===== config.mk =====
export PLATFORM = asap7
export DESIGN_NAME = lfsr_hex_gen_flat
export DESIGN_NICKNAME = d
export VERILOG_FILES = /design/src/rtl/lfsr_hex_gen_pkg.sv /design/src/rtl/lfsr_hex_gen_if.sv /design/src/rtl/lfsr_hex_gen_hex7seg.sv /design/src/rtl/lfsr_hex_gen.sv /design/src/flat_wrapper.sv
export SDC_FILE = /design/constraint.sdc
export NUM_CORES = 1
export LEC_CHECK = 0
export CELL_PAD_IN_SITES_DETAIL_PLACEMENT = 0
export CELL_PAD_IN_SITES_GLOBAL_PLACEMENT = 1
export CORE_MARGIN = 1
export CORE_UTILIZATION = 35
export CORNER = BC
export CTS_BUF_LIST = BUFx8_ASAP7_75t_R
export DETAILED_ROUTE_END_ITERATION = 12
export DONT_BUFFER_PORTS = 1
export PLACE_DENSITY = 0.72
export SLEW_MARGIN = 20
export SYNTH_ARGS = -nofsm -noshare
export SYNTH_HDL_FRONTEND = slang
export SYNTH_HIERARCHICAL = 1
export SYNTH_MINIMUM_KEEP_SIZE = 0
export SYNTH_SLANG_ARGS = --single-unit

===== constraint.sdc =====
# times in ps, capacitances in fF
create_clock -name clk -period 495 [get_ports clk]
set_input_delay 24.75 -clock clk [delete_from_list [all_inputs] [get_ports clk]]
set_output_delay 24.75 -clock clk [all_outputs]
set_load 2 [all_outputs]

===== src/rtl/lfsr_hex_gen_pkg.sv =====
`default_nettype none
// ============================================================================
// Module   : lfsr_pkg
// Purpose  : Shared constants for the LFSR hex generator.
//            - c_seg_table    : active-low 7-segment patterns for 0..F,
//                               bit order g..a (bit 6 = g).
//            - c_default_taps : default feedback mask (x^8+x^4+x^3+x^2+1).
// Ports    : none (package)
// Revision : 1.0 - initial release
// ============================================================================
package lfsr_pkg;

  // Default feedback mask. This polynomial is primitive, which gives a
  // maximal-length 255-state sequence at WIDTH = 8.
  localparam logic [31:0] c_default_taps = 32'h0000_001D;

  // Index 0 is the rightmost entry; the list runs from F down to 0.
  localparam logic [15:0][6:0] c_seg_table = {
    7'b0001110,  // F
    7'b0000110,  // E
    7'b0100001,  // d
    7'b1000110,  // C
    7'b0000011,  // b
    7'b0001000,  // A
    7'b0010000,  // 9
    7'b0000000,  // 8
    7'b1111000,  // 7
    7'b0000010,  // 6
    7'b0010010,  // 5
    7'b0011001,  // 4
    7'b0110000,  // 3
    7'b0100100,  // 2
    7'b1111001,  // 1
    7'b1000000   // 0
  };

endpackage
`default_nettype wire


===== src/rtl/lfsr_hex_gen_if.sv =====
`default_nettype none
// ============================================================================
// Module   : lfsr_hex_gen_if
// Purpose  : Control / observation bundle for lfsr_hex_gen.
// Signals  : load, seed[WIDTH], step, run      (master -> slave)
//            state[WIDTH], hex[7*NDIG], wrap,
//            period[WIDTH]                     (slave -> master)
// Modports : master (controller / testbench side), slave (generator side)
// Revision : 1.0 - initial release
// ============================================================================
interface lfsr_hex_gen_if #(
  parameter int WIDTH = 8
);
  localparam int NDIG = WIDTH / 4;

  logic                  load;
  logic [WIDTH-1:0]      seed;
  logic                  step;
  logic                  run;
  logic [WIDTH-1:0]      state;
  logic [7*NDIG-1:0]     hex;
  logic                  wrap;
  logic [WIDTH-1:0]      period;

  modport master (
    output load, seed, step, run,
    input  state, hex, wrap, period
  );

  modport slave (
    input  load, seed, step, run,
    output state, hex, wrap, period
  );

endinterface
`default_nettype wire


===== src/rtl/lfsr_hex_gen_hex7seg.sv =====
`default_nettype none
// ============================================================================
// Module   : hex7seg
// Purpose  : Combinational hex-digit to active-low 7-segment decoder.
// Ports    : nibble [3:0] in  - hex digit value
//            seg    [6:0] out - segments g..a, active low
// Revision : 1.0 - initial release
// ============================================================================
module hex7seg
  import lfsr_pkg::*;
(
  input  logic [3:0] nibble,
  output logic [6:0] seg
);

  assign seg = c_seg_table[nibble];

endmodule
`default_nettype wire


===== src/rtl/lfsr_hex_gen.sv =====
`default_nettype none
// ============================================================================
// Module   : lfsr_hex_gen
// Purpose  : Fibonacci LFSR with seed load, single-step and prescaled
//            auto-run. It detects the return to the loaded seed and shows
//            the state on registered active-low 7-segment digits.
// Ports    : clk        in  - single clock, rising edge
//            reset      in  - asynchronous, active-high
//            bus.load   in  - load seed (priority over advance)
//            bus.seed   in  - seed value (0 is replaced by 1)
//            bus.step   in  - one advance per cycle held high
//            bus.run    in  - advance once every DIV cycles
//            bus.state  out - current LFSR register
//            bus.hex    out - registered 7-seg digits, digit k = state nibble k
//            bus.wrap   out - one-cycle pulse on return to the seed
//            bus.period out - step count of the last completed cycle
// Revision : 1.0 - initial release
// ============================================================================
module lfsr_hex_gen
  import lfsr_pkg::*;
#(
  parameter int               WIDTH = 8,
  parameter logic [WIDTH-1:0] TAPS  = c_default_taps[WIDTH-1:0],
  parameter int               DIV   = 4
)(
  input  logic           clk,
  input  logic           reset,
  lfsr_hex_gen_if.slave  bus
);

  localparam int NDIG = WIDTH / 4;
  // A prescaler of at least one bit keeps DIV = 1 legal. With DIV = 1 the
  // count stays at 0, so a tick occurs every cycle.
  localparam int              PW          = (DIV > 1) ? $clog2(DIV) : 1;
  localparam logic [PW-1:0]   c_pre_last  = PW'(DIV - 1);
  localparam logic [WIDTH-1:0] c_one      = WIDTH'(1);

  logic [PW-1:0]     r_pre;
  logic [WIDTH-1:0]  r_state;
  logic [WIDTH-1:0]  r_seed_cmp;
  logic [WIDTH-1:0]  r_step_cnt;
  logic [WIDTH-1:0]  r_period;
  logic              r_wrap;

  logic              w_tick;
  logic              w_advance;
  logic              w_feedback;
  logic [WIDTH-1:0]  w_next;
  logic [WIDTH-1:0]  w_load_val;
  logic [WIDTH-1:0]  w_cnt_inc;
  logic [7*NDIG-1:0] w_seg;

  // --------------------------------------------------------------------------
  // Prescaler. It is held at 0 while run is low, so a run session always
  // waits a full DIV period before its first advance.
  // --------------------------------------------------------------------------
  assign w_tick = bus.run && (r_pre == c_pre_last);

  always_ff @(posedge clk or posedge reset) begin
    if (reset) begin
      r_pre <= '0;
    end else if (bus.load || !bus.run || w_tick) begin
      r_pre <= '0;
    end else begin
      r_pre <= r_pre + PW'(1);
    end
  end

  // --------------------------------------------------------------------------
  // LFSR core
  // --------------------------------------------------------------------------
  // The OR merges a coincident step and tick into a single advance.
  assign w_advance  = bus.step || w_tick;
  assign w_feedback = ^(r_state & TAPS);
  // An all-zero state cannot leave itself through XOR feedback, so it is
  // forced to 1 instead.
  assign w_next     = (r_state == '0) ? c_one : {w_feedback, r_state[WIDTH-1:1]};
  assign w_load_val = (bus.seed == '0) ? c_one : bus.seed;
  // The increment saturates, so period reports all-ones instead of a small
  // wrapped value.
  assign w_cnt_inc  = (r_step_cnt == '1) ? r_step_cnt : r_step_cnt + c_one;

  always_ff @(posedge clk or posedge reset) begin
    if (reset) begin
      r_state    <= c_one;
      r_seed_cmp <= c_one;
      r_step_cnt <= '0;
      r_period   <= '0;
      r_wrap     <= 1'b0;
    end else if (bus.load) begin
      r_state    <= w_load_val;
      r_seed_cmp <= w_load_val;
      r_step_cnt <= '0;
      r_wrap     <= 1'b0;
    end else if (w_advance) begin
      r_state <= w_next;
      if (w_next == r_seed_cmp) begin
        r_wrap     <= 1'b1;
        r_period   <= w_cnt_inc;
        r_step_cnt <= '0;
      end else begin
        r_wrap     <= 1'b0;
        r_step_cnt <= w_cnt_inc;
      end
    end else begin
      r_wrap <= 1'b0;
    end
  end

  // --------------------------------------------------------------------------
  // Digit decode and output registers. The reset pattern matches the
  // decoded reset state (value 1).
  // --------------------------------------------------------------------------
  for (genvar k = 0; k < NDIG; k++) begin : g_digit
    localparam logic [6:0] c_digit_rst = (k == 0) ? c_seg_table[1] : c_seg_table[0];
    logic [6:0] r_digit;

    hex7seg u_dec (
      .nibble (r_state[4*k +: 4]),
      .seg    (w_seg[7*k +: 7])
    );

    always_ff @(posedge clk or posedge reset) begin
      if (reset) begin
        r_digit <= c_digit_rst;
      end else begin
        r_digit <= w_seg[7*k +: 7];
      end
    end

    assign bus.hex[7*k +: 7] = r_digit;
  end

  assign bus.state  = r_state;
  assign bus.wrap   = r_wrap;
  assign bus.period = r_period;

endmodule
`default_nettype wire


===== src/flat_wrapper.sv =====
// flat-port wrapper written by rule: the top's interface ports become plain ports
module lfsr_hex_gen_flat import lfsr_pkg::*;
#(
  parameter int               WIDTH = 8,
  parameter logic [WIDTH-1:0] TAPS  = c_default_taps[WIDTH-1:0],
  parameter int               DIV   = 4
)
  (clk, reset, bus_load, bus_seed, bus_step, bus_run, bus_state, bus_hex, bus_wrap, bus_period);
  lfsr_hex_gen_if #(.WIDTH(WIDTH)) bus_i ();
  input  logic clk;
  input  logic reset;
  input wire logic [$bits(bus_i.load)-1:0] bus_load;
  input wire logic [$bits(bus_i.seed)-1:0] bus_seed;
  input wire logic [$bits(bus_i.step)-1:0] bus_step;
  input wire logic [$bits(bus_i.run)-1:0] bus_run;
  output wire logic [$bits(bus_i.state)-1:0] bus_state;
  output wire logic [$bits(bus_i.hex)-1:0] bus_hex;
  output wire logic [$bits(bus_i.wrap)-1:0] bus_wrap;
  output wire logic [$bits(bus_i.period)-1:0] bus_period;
  assign bus_i.load = bus_load;
  assign bus_i.seed = bus_seed;
  assign bus_i.step = bus_step;
  assign bus_i.run = bus_run;
  assign bus_state = bus_i.state;
  assign bus_hex = bus_i.hex;
  assign bus_wrap = bus_i.wrap;
  assign bus_period = bus_i.period;
  lfsr_hex_gen #(.WIDTH(WIDTH), .TAPS(TAPS), .DIV(DIV)) u_core (.clk(clk), .reset(reset), .bus(bus_i));
endmodule

-- After elaboration in Yosys (flattened, before gate mapping)
Memories as Yosys holds them, arrays and structs flattened. A register that Yosys moved wholly into a read port is not among the register bits.
Index checks and enable logic that the tools add are counted.
- add/subtract/negate cells: 2
- eq/ne operators: 3
- multiplexer cells: 12
- bitwise gates (word level): 1
- reductions and logical operators: 10
- operator list (cell ; number):
    two-way mux 8 bit ; 8
    zero test 8 bit ; 2
    adder 8 x 1 -> 8 bit (second input constant) ; 1
    == test 8 bit ; 1
    == test 8 bit (second input constant) ; 1
    XOR reduction 8 bit ; 1
    logical OR 1 bit ; 3
    two-way mux 1 bit ; 3
    AND reduction 3 bit ; 1
    adder 2 x 1 -> 2 bit (second input constant) ; 1
    == test 2 bit (second input constant) ; 1
    two-way mux 2 bit ; 1
    nonzero test 2 bit ; 1
    logical AND 1 bit ; 1
    zero test 1 bit ; 1
    NOT 1 bit ; 1
- register bits: 35
- ROM bits: 224
- input bits: 13
- output and inout port bits: 31
- memories: 2
- memories (name ; words ; bits a word ; rd ports ; clocked after Yosys merged registers in ; write ports ; line ; source):
    (name not given) ; 16 ; 7 ; 1 ; 1 ; 0 ; lfsr_hex_gen_hex7seg.sv:16 ; assign seg = c_seg_table[nibble];
    (name not given) ; 16 ; 7 ; 1 ; 1 ; 0 ; lfsr_hex_gen_hex7seg.sv:16 ;

-- Depth between registers and ports, before layout
Gate-level depths: netlist of the first run.
- depth after elaboration: 6
- gate-level depth with buffers: 8
- mapped depth without buffers: 6

-- Hierarchy
The synthesis of the first run kept the hierarchy.
- by module, submodules not included (module ; instances ; cells each ; area each (sq um)):
    lfsr_hex_gen ; 1 ; 225 ; 34.117
    hex7seg (u_core.g_digit[1].u_dec) ; 1 ; 37 ; 3.747
    hex7seg (u_core.g_digit[0].u_dec) ; 1 ; 32 ; 3.164

-- Worst setup path after synthesis of the first run
OpenSTA, ideal clock, no wires.
- kind: register to register
- from: register u_core.r_state[4], in the netlist u_core/bus.state[4]
- to: register u_core.r_period[3], in the netlist u_core/bus.period[3]
- arrival time: 215.6 ps
- required time: 489.8 ps
- path slack: 274.2 ps
- stages on the path, launching flop included: 8
- buffers on the path: 1
- clock period less this slack: 220.8 ps
- path through: DFFASRHQNx1 -> XOR2x2 -> XNOR2x2 -> XNOR2x1 -> OR5x1 -> BUFx6f -> AO221x1 -> OA21x2
- longest elaborated chain between the ends: 4
- ends and longest elaborated chain (item ; line ; source):
    start, declared ; lfsr_hex_gen.sv:39 ; logic [WIDTH-1:0] r_state;
    start signal, assigned ; lfsr_hex_gen.sv:85 ; r_state <= c_one;
    start signal, assigned ; lfsr_hex_gen.sv:91 ; r_state <= w_load_val;
    start signal, assigned ; lfsr_hex_gen.sv:96 ; r_state <= w_next;
    zero test 8 bit / XOR reduction 8 bit (equally long branches) ; lfsr_hex_gen.sv:77, lfsr_hex_gen.sv:74 ;
    two-way mux 8 bit * ; lfsr_hex_gen.sv:77 ; assign w_next = (r_state == '0) ? c_one : {w_feedback, r_state[WIDTH-1:1]};
    == test 8 bit * ; lfsr_hex_gen.sv:97 ; if (w_next == r_seed_cmp) begin
    AND reduction 3 bit (no line) * ; -- ;
    end signal, assigned ; lfsr_hex_gen.sv:99 ; r_period <= w_cnt_inc;
    end, declared ; lfsr_hex_gen.sv:42 ; logic [WIDTH-1:0] r_period;
Every way passes the cells marked *; elsewhere a longest branch is shown, timed or not.
A chain may end at the register's enable or synchronous reset.

-- Final worst setup path of the first run
- from: register u_core.r_state[4], in the netlist u_core/bus.state[4]
- to: register u_core.r_period[1], in the netlist u_core/bus.period[1]
The elaborated chain is that of the path after synthesis.

==> impl_metrics.csv, run 1 <==
group,metric,value,unit
min_path,min_path_cells,2,
logic_synthesis,ys_top_cells_by_count,"49 x DFFASRHQNx1_ASAP7_75t_R, 48 x INVx1_ASAP7_75t_R, 30 x AO21x1_ASAP7_75t_R, 24 x NAND2x1_ASAP7_75t_R, 19 x OA21x2_ASAP7_75t_R",
cells_and_area,finalNetCount,373,
worst_setup_path,timing.critical_path.arrival,273,ps
floorplanning,floorplan.core_area,114,um2
logic_synthesis,synth.ff_latch_count,49,
sta,grt_setup_unrepaired,"no",
power_and_ir_drop,clockPowerShare,0.279,
floorplanning,initial_cell_density_of_the_core,0.361,
worst_setup_path,reg2reg_to,"u_core/bus.period[1]",
drt,route.layer.m2.wl,312,um
sta,timing.hold.ws,1.31,ps
sta,worst_slack_setup_final,246,ps
sta,tightest_slew,218,ps
placed_design,dpl.cell_count,407,
cells_and_area,antenna_cells_inserted,0,
drt,postRouteWirelength,748,um
placed_design,numPortBuffers,0,
clock_tree,cts_tree,"done",
power_and_ir_drop,report.power.total,0.000359,W
min_path,min_path_type,"input port to flop",
logic_synthesis,ys_seq_area_frac,0.453,
clock_tree,ctsHtreeMaxLevel,2,
logic_synthesis,syn_avg_cell_area,0.140,um2
global_routing,grt_use_total,0.0554,
drt,drc,0,
worst_setup_path,slowest_delay,60,ps
worst_setup_path,number_of_cells_on_the_worst_reg_to_reg_path,6,
worst_setup_path,critical_path.max_fanout,11,
logic_synthesis,synth_async_sr_flop_share,1.00,
worst_setup_path,worstPathBufferInverterCount,1,
sta,final_min_period_over_clock_period,0.504,
drt,drt-initial-drc-count,91,
power_and_ir_drop,cellPowerDensity,7650,mW/mm2
floorplanning,ios,44,
clock_tree,number_of_buffers_created_by_cts,5,
floorplanning,die_area,165,um2
logic_synthesis,synth.lib_cells_used.distinct,38,
logic_synthesis,netlist.top_cell.by_area,"DFFASRHQNx1_ASAP7_75t_R",
drt,detail_route.first_pass.iterations,4,
logic_synthesis,netlist_instances,294,
drt,route.vias.total,2751,
worst_setup_path,critical_path.cell_chain,"XOR2x2 -> XNOR2x2 -> XNOR2x1 -> OR5x1 -> INVx3 -> OA21x2",
job,timing.max_cap.violations,0,
worst_setup_path,critical_path_class,"flop to flop",
cells_and_area,area_growth,14.2,%
clock_tree,clock_path_buffers,2,
worst_setup_path,required,519,ps
worst_setup_path,critPathSlowestCell,"OR5x1_ASAP7_75t_R",
cells_and_area,drive_gt1_frac,0.277,
drt,detail_route.wl_per_cell,1.70,um
placed_design,place.detailed.hpwl,536,um
worst_setup_path,reg2reg_from,"u_core/bus.state[4]",
power_and_ir_drop,p_switching,0.000122,W
worst_setup_path,critical-path-top-delay-family,"XOR/XNOR gates",
sta,setup_tns,0,ps
power_and_ir_drop,p_leak,22.2,nW
sta,timing_max_transition_violations_final,0,
placed_design,place.gp.congestion,0.508,
floorplanning,die-width,12.8,um
clock_tree,clockRootBuffer,"BUFx8_ASAP7_75t_R",
placed_design,place_ws,249,ps
min_path,worst_hold_startpoint,"bus_seed[7]",
logic_synthesis,synth.most_common_cell,"DFFASRHQNx1_ASAP7_75t_R",
sta,final_period_minus_worst_setup_slack,249,ps
logic_synthesis,synth_warnings,35,
power_and_ir_drop,power.share.combinational,0.308,
power_and_ir_drop,seq_power_share,0.412,
worst_setup_path,critPathLaunchType,"flop",
clock_tree,post_cts.resized_instances,0,
run_status,status,"completed",
drt,m3_length,352,um
power_and_ir_drop,intPower,0.000237,W
worst_setup_path,setup_slack_on_the_worst_flop_to_flop_path,246,ps
logic_synthesis,area_share_of_the_largest_cell_type_after_synthesis,0.453,
floorplanning,die_y,12.8,um
logic_synthesis,syn-cell-area,41.0,um2
clock_tree,clk_transition_reported_paths,16,ps
clock_tree,clock-sinks,49,
sta,max_clock_freq,4010,MHz
drt,post_drt_via_cell_ratio,6.27,
clock_tree,insertion_delay_of_the_later_clocked_pin_in_the_worst_skew_pair,39,ps
sta,setup_viol_count_final,0,
power_and_ir_drop,power.ir.vdd_worst,0.00260,V
floorplanning,core.rowCount,39,
drt,drt.antenna.violating_nets,0,
global_routing,grt_overflow,0,
global_routing,grt_first_pass_wirelength,1200,um
sta,max_clock_skew,3.33,ps
logic_synthesis,dominantRegCellSynth,"DFFASRHQNx1_ASAP7_75t_R",
worst_setup_path,capturing_element_type_of_the_critical_path,"flop",
global_routing,grt_pass1_vias,2446,
drt,routed-wl-m4,60,um
sta,final-hold-violation-count,0,
sta,slew_headroom,0.319,
min_path,worstHoldEndpoint,"u_core/r_seed_cmp[7]",
logic_synthesis,netlist_top_cells_area,"DFFASRHQNx1_ASAP7_75t_R 45%, AO21x1_ASAP7_75t_R 6.4%, INVx1_ASAP7_75t_R 5.1%",
cells_and_area,instances_no_fill,439,
global_routing,pin_count_of_the_biggest_net_entering_global_routing,34,
power_and_ir_drop,power.switching_fraction,0.340,
what timing repair did:
action	4_1_cts	5_1_grt
hold buffers	18	6
endpoints found under the hold margin	18	6
setup buffers	0	0
state kept, by name (all words and copies together), names as in the netlist:
signal,flops
u_core/r_seed_cmp,8
u_core/g_digit.r_digit,14
u_core/bus.period,8
u_core/bus.wrap,1
u_core/bus.state,8
u_core/r_step_cnt,8
u_core/r_pre,2
layer usage:
| layer | up-vias | global-route usage | part of all wire |
|---|---|---|---|
| M1 | 1057 | - | - |
| M2 | 1538 | 0.128 | 0.42 |
| M3 | 129 | 0.106 | 0.47 |
| M4 | 27 | 0.0253 | 0.080 |
| M5 | 0 | 0.0135 | 0.031 |
| M6 | 0 | 0 | 0 |
| M7 | - | 0 | 0 |
cells by family (layout without fill, tap and decap cells):
| group | count (synthesis) | count (layout) | share of synthesized area |
|---|---|---|---|
| AND/OR/NAND/NOR | 79 | 79 | 0.177 |
| XOR/XNOR | 12 | 12 | 0.0473 |
| flip-flops | 49 | 49 | 0.453 |
| buffers and inverters | 69 | 88 | 0.102 |
| AO/OA/AOI/OAI | 82 | 82 | 0.214 |
| other | 1 | 49 | 0.00107 |
| adder cells (fa/ha/maj) | 2 | 2 | 0.00640 |
how the worst max path moves through the flow:
stage                     slack, ps                start                   end  cells after the start
after floorplan                 274  u_core/bus.state[4]  u_core/bus.period[3]                      7
after global placement          251  u_core/bus.state[1]  u_core/bus.period[2]                      6
after detailed placement        249  u_core/bus.state[1]  u_core/bus.period[1]                      6
after CTS                       245  u_core/bus.state[1]  u_core/bus.period[1]                      6
after global routing            234  u_core/bus.state[1]  u_core/bus.period[1]                      6
final                           246  u_core/bus.state[4]  u_core/bus.period[1]                      6
cells in the final DEF, fill, tap and decap left out, types with 2 or more instances in the layout:
| cell | instances |
|---|---|
| AO221x1_ASAP7_75t_R | 6 |
| AND4x1_ASAP7_75t_R | 2 |
| AO32x1_ASAP7_75t_R | 5 |
| OR2x2_ASAP7_75t_R | 5 |
| AO21x1_ASAP7_75t_R | 30 |
| NAND2x1_ASAP7_75t_R | 24 |
| DFFASRHQNx1_ASAP7_75t_R | 49 |
| AND3x1_ASAP7_75t_R | 13 |
| MAJx2_ASAP7_75t_R | 2 |
| NOR2x1_ASAP7_75t_R | 5 |
| OR4x1_ASAP7_75t_R | 4 |
| AO22x1_ASAP7_75t_R | 7 |
| XNOR2x2_ASAP7_75t_R | 2 |
| AOI21x1_ASAP7_75t_R | 2 |
| TIEHIx1_ASAP7_75t_R | 49 |
| INVx1_ASAP7_75t_R | 48 |
| AND2x2_ASAP7_75t_R | 9 |
| XOR2x2_ASAP7_75t_R | 9 |
| BUFx8_ASAP7_75t_R | 5 |
| OAI21x1_ASAP7_75t_R | 3 |
| OR3x1_ASAP7_75t_R | 11 |
| OA211x2_ASAP7_75t_R | 7 |
| OA21x2_ASAP7_75t_R | 19 |
| INVx2_ASAP7_75t_R | 5 |
| BUFx2_ASAP7_75t_R | 24 |
| AND2x4_ASAP7_75t_R | 2 |
| AO21x2_ASAP7_75t_R | 2 |
area by class of cell:
class	count	area [um2]
timing repair buffer	25	1.84
sequential	49	18.6
clock buffer	5	0.875
tie	49	2.14
fill	627	66.9
tap	78	2.27
inverter	55	2.71
multi-input combinational	175	18.2
clock inverter	3	0.204
stage by stage:
stage | area, um2 | util
2_1_floorplan | 43.1 | -
3_5_place_dp | 44.0 | 0.387
4_1_cts | 46.4 | 0.408
3_3_place_gp | 44.0 | 0.387
5_1_grt | 46.8 | 0.412
6_report | 46.8 | 0.412
power groups by stage:
stage | Combinational (W) | Clock [W] | Sequential (W)
finish | 0.000111 | 0.000100 | 0.000148
global route | 0.000117 | 0.000107 | 0.000149
CTS | 0.000110 | 0.000101 | 0.000148
detailed placement | 0.000105 | 0 | 0.000151
global placement | 0.000105 | 0 | 0.000150
floorplan | 0.000103 | 0 | 0.000149
(Power assumes the default switching activity.)
==> run 2, diff against run 1 <==
==> constraint.sdc (replaced) <==
# times in ps, capacitances in fF
create_clock -name clk -period 250 [get_ports clk]
set_input_delay 12.5 -clock clk [delete_from_list [all_inputs] [get_ports clk]]
set_output_delay 12.5 -clock clk [all_outputs]
set_load 2 [all_outputs]
==> run 2 against run 1 <==
Non-clock buffer count rose by 15. Largest power group unchanged. Design area rose by 2.4%. First-iteration DRC count fell by 40%. Critical path type unchanged. Largest cell class unchanged.
==> impl_metrics.csv, run 2 (same netlist as run 1, synthesis figures left out) <==
group,metric,value,unit
run_status,status,"completed",
worst_setup_path,critPathLaunchType,"flop",
cells_and_area,area_growth,16.9,%
drt,drc,0,
min_path,worst_hold_startpoint,"bus_seed[3]",
sta,final_period_minus_worst_setup_slack,240,ps
clock_tree,clk_transition_reported_paths,14,ps
cells_and_area,drive_gt1_frac,0.301,
drt,post_drt_via_cell_ratio,6.11,
worst_setup_path,timing.critical_path.arrival,263,ps
cells_and_area,layout.filler_cells,587,
worst_setup_path,required,273,ps
floorplanning,core.rowCount,39,
placed_design,placed_area,44.5,um2
placed_design,place.gp.congestion,0.513,
min_path,min_path_cells,3,
sta,setup_tns,0,ps
placed_design,numPortBuffers,0,
worst_setup_path,setup.worst_path.start,"u_core/bus.state[3]",
global_routing,grt_use_total,0.0580,
global_routing,grt_overflow,0,
worst_setup_path,critical_path.max_fanout,11,
sta,slew_headroom,0.624,
sta,setup_viol_count_final,0,
sta,grt_setup_unrepaired,"no",
cells_and_area,multi_input_comb_area,18.2,um2
drt,detail_route.first_pass.iterations,3,
clock_tree,insertion_delay_of_the_later_clocked_pin_in_the_worst_skew_pair,38,ps
drt,drt.antenna.violating_nets,0,
job,timing.max_cap.violations,0,
drt,route.layer.m2.wl,317,um
cells_and_area,layout_common_cells,"51 x INVx1_ASAP7_75t_R, 49 x DFFASRHQNx1_ASAP7_75t_R, 49 x TIEHIx1_ASAP7_75t_R",
clock_tree,setup_repair_bufs_after_cts,0,
worst_setup_path,number_of_cells_on_the_worst_reg_to_reg_path,6,
sta,final-hold-violation-count,0,
clock_tree,clockRootBuffer,"BUFx8_ASAP7_75t_R",
drt,drt-initial-drc-count,55,
drt,detail_route.wl_per_cell,1.68,um
sta,final_min_period_over_clock_period,0.959,
clock_tree,cts_tree,"done",
power_and_ir_drop,power.ir.vdd_worst,0.00441,V
drt,routed-wl-m4,58,um
clock_tree,clock-sinks,49,
cells_and_area,layout.cells.most_common,"INVx1_ASAP7_75t_R",
floorplanning,die_y,12.8,um
power_and_ir_drop,cellPowerDensity,14700,mW/mm2
floorplanning,ios,44,
cells_and_area,largest-register,"u_core/g_digit.r_digit",
floorplanning,floorplan.core_area,114,um2
sta,max_clock_skew,2.83,ps
clock_tree,number_of_buffers_created_by_cts,5,
cells_and_area,largest_reg_flops,14,
sta,timing_max_transition_violations_final,0,
cells_and_area,antenna_cells_inserted,0,
drt,route.vias.total,2775,
global_routing,grt_first_pass_wirelength,1260,um
sta,tightest_slew,120,ps
power_and_ir_drop,p_leak,23.2,nW
worst_setup_path,critical_path_class,"flop to flop",
cells_and_area,share_of_the_core_filled_with_cells,0.422,
global_routing,grt_pass1_vias,2663,
clock_tree,clock_path_buffers,2,
drt,m3_length,364,um
floorplanning,initial_cell_density_of_the_core,0.361,
placed_design,dpl.cell_count,413,
drt,postRouteWirelength,763,um
worst_setup_path,capturing_element_type_of_the_critical_path,"flop",
cells_and_area,finalNetCount,388,
global_routing,pin_count_of_the_biggest_net_entering_global_routing,50,
cells_and_area,layout.area.seq,18.6,um2
sta,max_clock_freq,4170,MHz
floorplanning,die-width,12.8,um
floorplanning,die_area,165,um2
worst_setup_path,reg2reg_from,"u_core/bus.state[3]",
cells_and_area,instances_no_fill,454,
min_path,min_path_type,"input port to flop",
placed_design,place.detailed.hpwl,549,um
clock_tree,ctsHtreeMaxLevel,2,
cells_and_area,final_cell_area,48.0,um2
[run 2: path summary, 6_finish.rpt]
path | slack, ps | end
max | 10 | u_core/bus.period[2]
min | 1 | u_core/r_seed_cmp[3]
max reg2reg | 10 | u_core/bus.period[2]
min reg2reg | 49 | u_core/bus.period[5]
max in group asynchronous | 192 | u_core/bus.state[0]
min in group asynchronous | 9 | u_core/g_digit[1].r_digit[5]
[run 2: metal layers]
metal,part of all wire,vias up,global-route usage
M7,0,-,0
M6,0,0,0
M5,0.029,0,0.0158
M4,0.076,27,0.0228
M3,0.48,94,0.114
M2,0.42,1567,0.131
M1,-,1087,-
[run 2: cell type report]
type / instances / area share
clock buffer: 5 / 0.0182
inverter: 55 / 0.0565
clock inverter: 3 / 0.00274
sequential: 49 / 0.387
tie: 49 / 0.0447
multi-input combinational: 175 / 0.380
timing repair buffer: 40 / 0.0629
tap: 78 / 0.0474
[run 2: power breakdown]
part	internal, W	switching, W
Sequential	0.000270	0.0000216
Clock	0.0000937	0.0000923
Combinational	0.000108	0.000120
[run 2: repair_timing]
action,in CTS,in global routing
hold buffers,30,3
endpoints found under the hold margin,21,3
endpoints found under the setup margin,0,6
gates resized for setup,0,1
[run 2: worst max-delay path, stage by stage, from the launching register on]
cell	delay (ps)
DFFASRHQNx1_ASAP7_75t_R	56
XOR2x2_ASAP7_75t_R	25
OR3x1_ASAP7_75t_R	21
OR4x1_ASAP7_75t_R	30
OR5x2_ASAP7_75t_R	56
INVx3_ASAP7_75t_R	17
OA21x2_ASAP7_75t_R	18
[run 2: stage by stage]
step	hold WS (ps)	setup slack [ps]	total power, W
final	1.06	10.4	0.000704
after global routing	0.338	4.43	0.000733
after CTS	0.245	3.25	0.000710
after detailed placement	12.8	6.42	0.000509
after global placement	12.3	8.52	0.000508
after floorplan	11.8	29.2	0.000498
==> run 3, diff against run 2 <==
--- a/config.mk
+++ b/config.mk
@@ -13,7 +13,7 @@
 export CTS_BUF_LIST = BUFx8_ASAP7_75t_R
 export DETAILED_ROUTE_END_ITERATION = 12
 export DONT_BUFFER_PORTS = 1
-export PLACE_DENSITY = 0.72
+export PLACE_DENSITY = 0.6
 export SLEW_MARGIN = 20
 export SYNTH_ARGS = -nofsm -noshare
 export SYNTH_HDL_FRONTEND = slang
==> run 3 against run 2 <==
The run now ends with negative hold slack unresolved. Register-to-register slack about the same. Largest power group unchanged. Clock power about the same. Routed wire length rose by 2.1%. Critical path depth stayed put. Global-route usage grew 0.10 points. Core utilization is the same. Setup slack gained 0.39 ps. Clock skew is essentially flat. Via count grew 0.11%.
==> impl_metrics.csv, run 3 (same netlist as run 1, synthesis figures left out) <==
group,metric,value,unit
run_status,status,"finished with violations",
run_status,violations,"negative hold slack",
cells_and_area,finalNetCount,388,
drt,max_used_layer,"M5",
drt,detail_route.first_pass.iterations,4,
cells_and_area,share_of_the_core_filled_with_cells,0.422,
drt,drt-initial-drc-count,55,
power_and_ir_drop,report.power.total,0.000704,W
global_routing,grt_first_pass_wirelength,1250,um
sta,final_min_period_over_clock_period,0.957,
clock_tree,insertion_delay_of_the_later_clocked_pin_in_the_worst_skew_pair,38,ps
clock_tree,cts_tree,"done",
global_routing,pin_count_of_the_biggest_net_entering_global_routing,28,
worst_setup_path,slowest_delay,56,ps
worst_setup_path,critPathSlowestCell,"DFFASRHQNx1_ASAP7_75t_R",
drt,route.layer.m2.wl,342,um
sta,final_period_minus_worst_setup_slack,239,ps
drt,drc,0,
clock_tree,clock_path_buffers,2,
power_and_ir_drop,p_leak,23.2,nW
drt,post_drt_via_cell_ratio,6.15,
floorplanning,core.rowCount,39,
sta,timing_max_transition_violations_final,0,
power_and_ir_drop,cellPowerDensity,14700,mW/mm2
placed_design,place.gp.congestion,0.519,
cells_and_area,drive_gt1_frac,0.305,
worst_setup_path,critical_path.max_fanout,11,
floorplanning,ios,44,
worst_setup_path,critPathLaunchType,"flop",
sta,slew_headroom,0.652,
global_routing,grt_use_total,0.0590,
cells_and_area,layout_common_cells,"49 x DFFASRHQNx1_ASAP7_75t_R, 49 x TIEHIx1_ASAP7_75t_R, 48 x INVx1_ASAP7_75t_R",
sta,max_clock_freq,4180,MHz
power_and_ir_drop,intPower,0.000470,W
clock_tree,ctsHtreeMaxLevel,2,
worst_setup_path,setup_slack_on_the_worst_flop_to_flop_path,11,ps
power_and_ir_drop,power.share.combinational,0.325,
power_and_ir_drop,power.ir.vdd_worst,0.00580,V
sta,grt_setup_unrepaired,"no",
min_path,min_path_type,"input port to async pin",
clock_tree,clk_transition_reported_paths,13,ps
floorplanning,die-width,12.8,um
sta,timing.hold.ws,-0.329,ps
cells_and_area,largest-register,"u_core/g_digit.r_digit",
worst_setup_path,critical_path_class,"flop to flop",
cells_and_area,antenna_cells_inserted,0,
floorplanning,floorplan.core_area,114,um2
cells_and_area,instances_no_fill,452,
sta,final-hold-violation-count,2,
sta,setup_viol_count_final,0,
drt,route.vias.total,2778,
worst_setup_path,capturing_element_type_of_the_critical_path,"flop",
job,timing.max_cap.violations,0,
floorplanning,die_y,12.8,um
power_and_ir_drop,p_switching,0.000233,W
sta,max_clock_skew,2.79,ps
floorplanning,initial_cell_density_of_the_core,0.361,
drt,detail_route.wl_per_cell,1.72,um
power_and_ir_drop,seq_power_share,0.414,
placed_design,place.detailed.hpwl,571,um
drt,routed-wl-m4,60,um
power_and_ir_drop,power.switching_fraction,0.332,
cells_and_area,layout.filler_cells,588,
floorplanning,die_area,165,um2
sta,worst_slack_setup_final,10.7,ps
sta,setup_tns,0,ps
placed_design,place_ws,4.97,ps
drt,m3_length,355,um
worst_setup_path,timing.critical_path.arrival,263,ps
global_routing,grt_overflow,0,
placed_design,dpl.cell_count,414,
placed_design,numPortBuffers,0,
worst_setup_path,required,273,ps
drt,drt.antenna.violating_nets,0,
cells_and_area,area_growth,16.9,%
sta,tightest_slew,111,ps
clock_tree,clockRootBuffer,"BUFx8_ASAP7_75t_R",
worst_setup_path,critical_path.cell_chain,"XOR2x2 -> XNOR2x2 -> XNOR2x1 -> OR5x2 -> INVx3 -> OA21x2",
power_and_ir_drop,clockPowerShare,0.261,
worst_setup_path,number_of_cells_on_the_worst_reg_to_reg_path,6,
global_routing,grt_pass1_vias,2597,
clock_tree,clock-sinks,49,
cells_and_area,largest_reg_flops,14,
drt,postRouteWirelength,779,um
clock_tree,setup_repair_bufs_after_cts,0,
clock_tree,number_of_buffers_created_by_cts,5,
[run 3: cell types whose count changed in the layout (fill, tap and decap cells not counted), sizes merged]
cell	previous run	this run
INV	58	56
[run 3: area by class of cell]
type | count | area (um2) | area share
Sequential cell | 49 | 18.6 | 0.387
Multi-Input combinational cell | 175 | 18.2 | 0.380
Timing Repair Buffer | 40 | 3.09 | 0.0644
Inverter | 55 | 2.71 | 0.0565
Tap cell | 78 | 2.27 | 0.0474
Tie cell | 49 | 2.14 | 0.0447
Clock buffer | 5 | 0.875 | 0.0182
Clock inverter | 1 | 0.0583 | 0.00122
[run 3: worst max-delay path, delay by kind of cell, from the launching register on]
family,cells,cell delay (ps)
xor+xnor,3,77
flops,1,56
simple gates,1,55
compound gates,1,18
buf+inv,1,17
[run 3: what timing repair did]
item / CTS / global route
hold buffers: 31 / 1
gates resized for setup: 0 / 1
endpoints found under the hold margin: 28 / 1
setup endpoints to repair: 0 / 6
[run 3: metrics by stage]
step	hold slack, ps	area (um2)
after floorplan	11.8	43.1
after global placement	12.4	44.7
after detailed placement	12.4	44.7
after CTS	0.586	47.9
after global routing	0.687	48.0
final	-0.329	48.0
[run 3: worst paths after layout]
kind / start / endpoint
worst min register to register: u_core/r_seed_cmp[1] / u_core/r_seed_cmp[1]
min in group clk: bus_seed[7] / u_core/r_seed_cmp[7]
max in group asynchronous: reset / u_core/bus.state[0]
worst max register to register: u_core/bus.state[4] / u_core/bus.period[1]
worst max-delay path: u_core/bus.state[4] / u_core/bus.period[1]
worst min-delay path: reset / u_core/g_digit[0].r_digit[1]
[run 3: power groups by stage]
stage / sequential, W / combinational, W / clock, W
6_report: 0.000292 / 0.000228 / 0.000184
5_1_grt: 0.000294 / 0.000241 / 0.000195
4_1_cts: 0.000292 / 0.000230 / 0.000189
3_5_place_dp: 0.000297 / 0.000213 / 0
3_3_place_gp: 0.000297 / 0.000214 / 0
2_1_floorplan: 0.000295 / 0.000203 / 0
[run 3: metal layers]
layer / GRT usage / vias to the layer above
M4: 0.0226 / 22
M7: 0 / -
M6: 0 / 0
M1: - / 1084
M3: 0.110 / 128
M2: 0.141 / 1544
M5: 0.0166 / 0
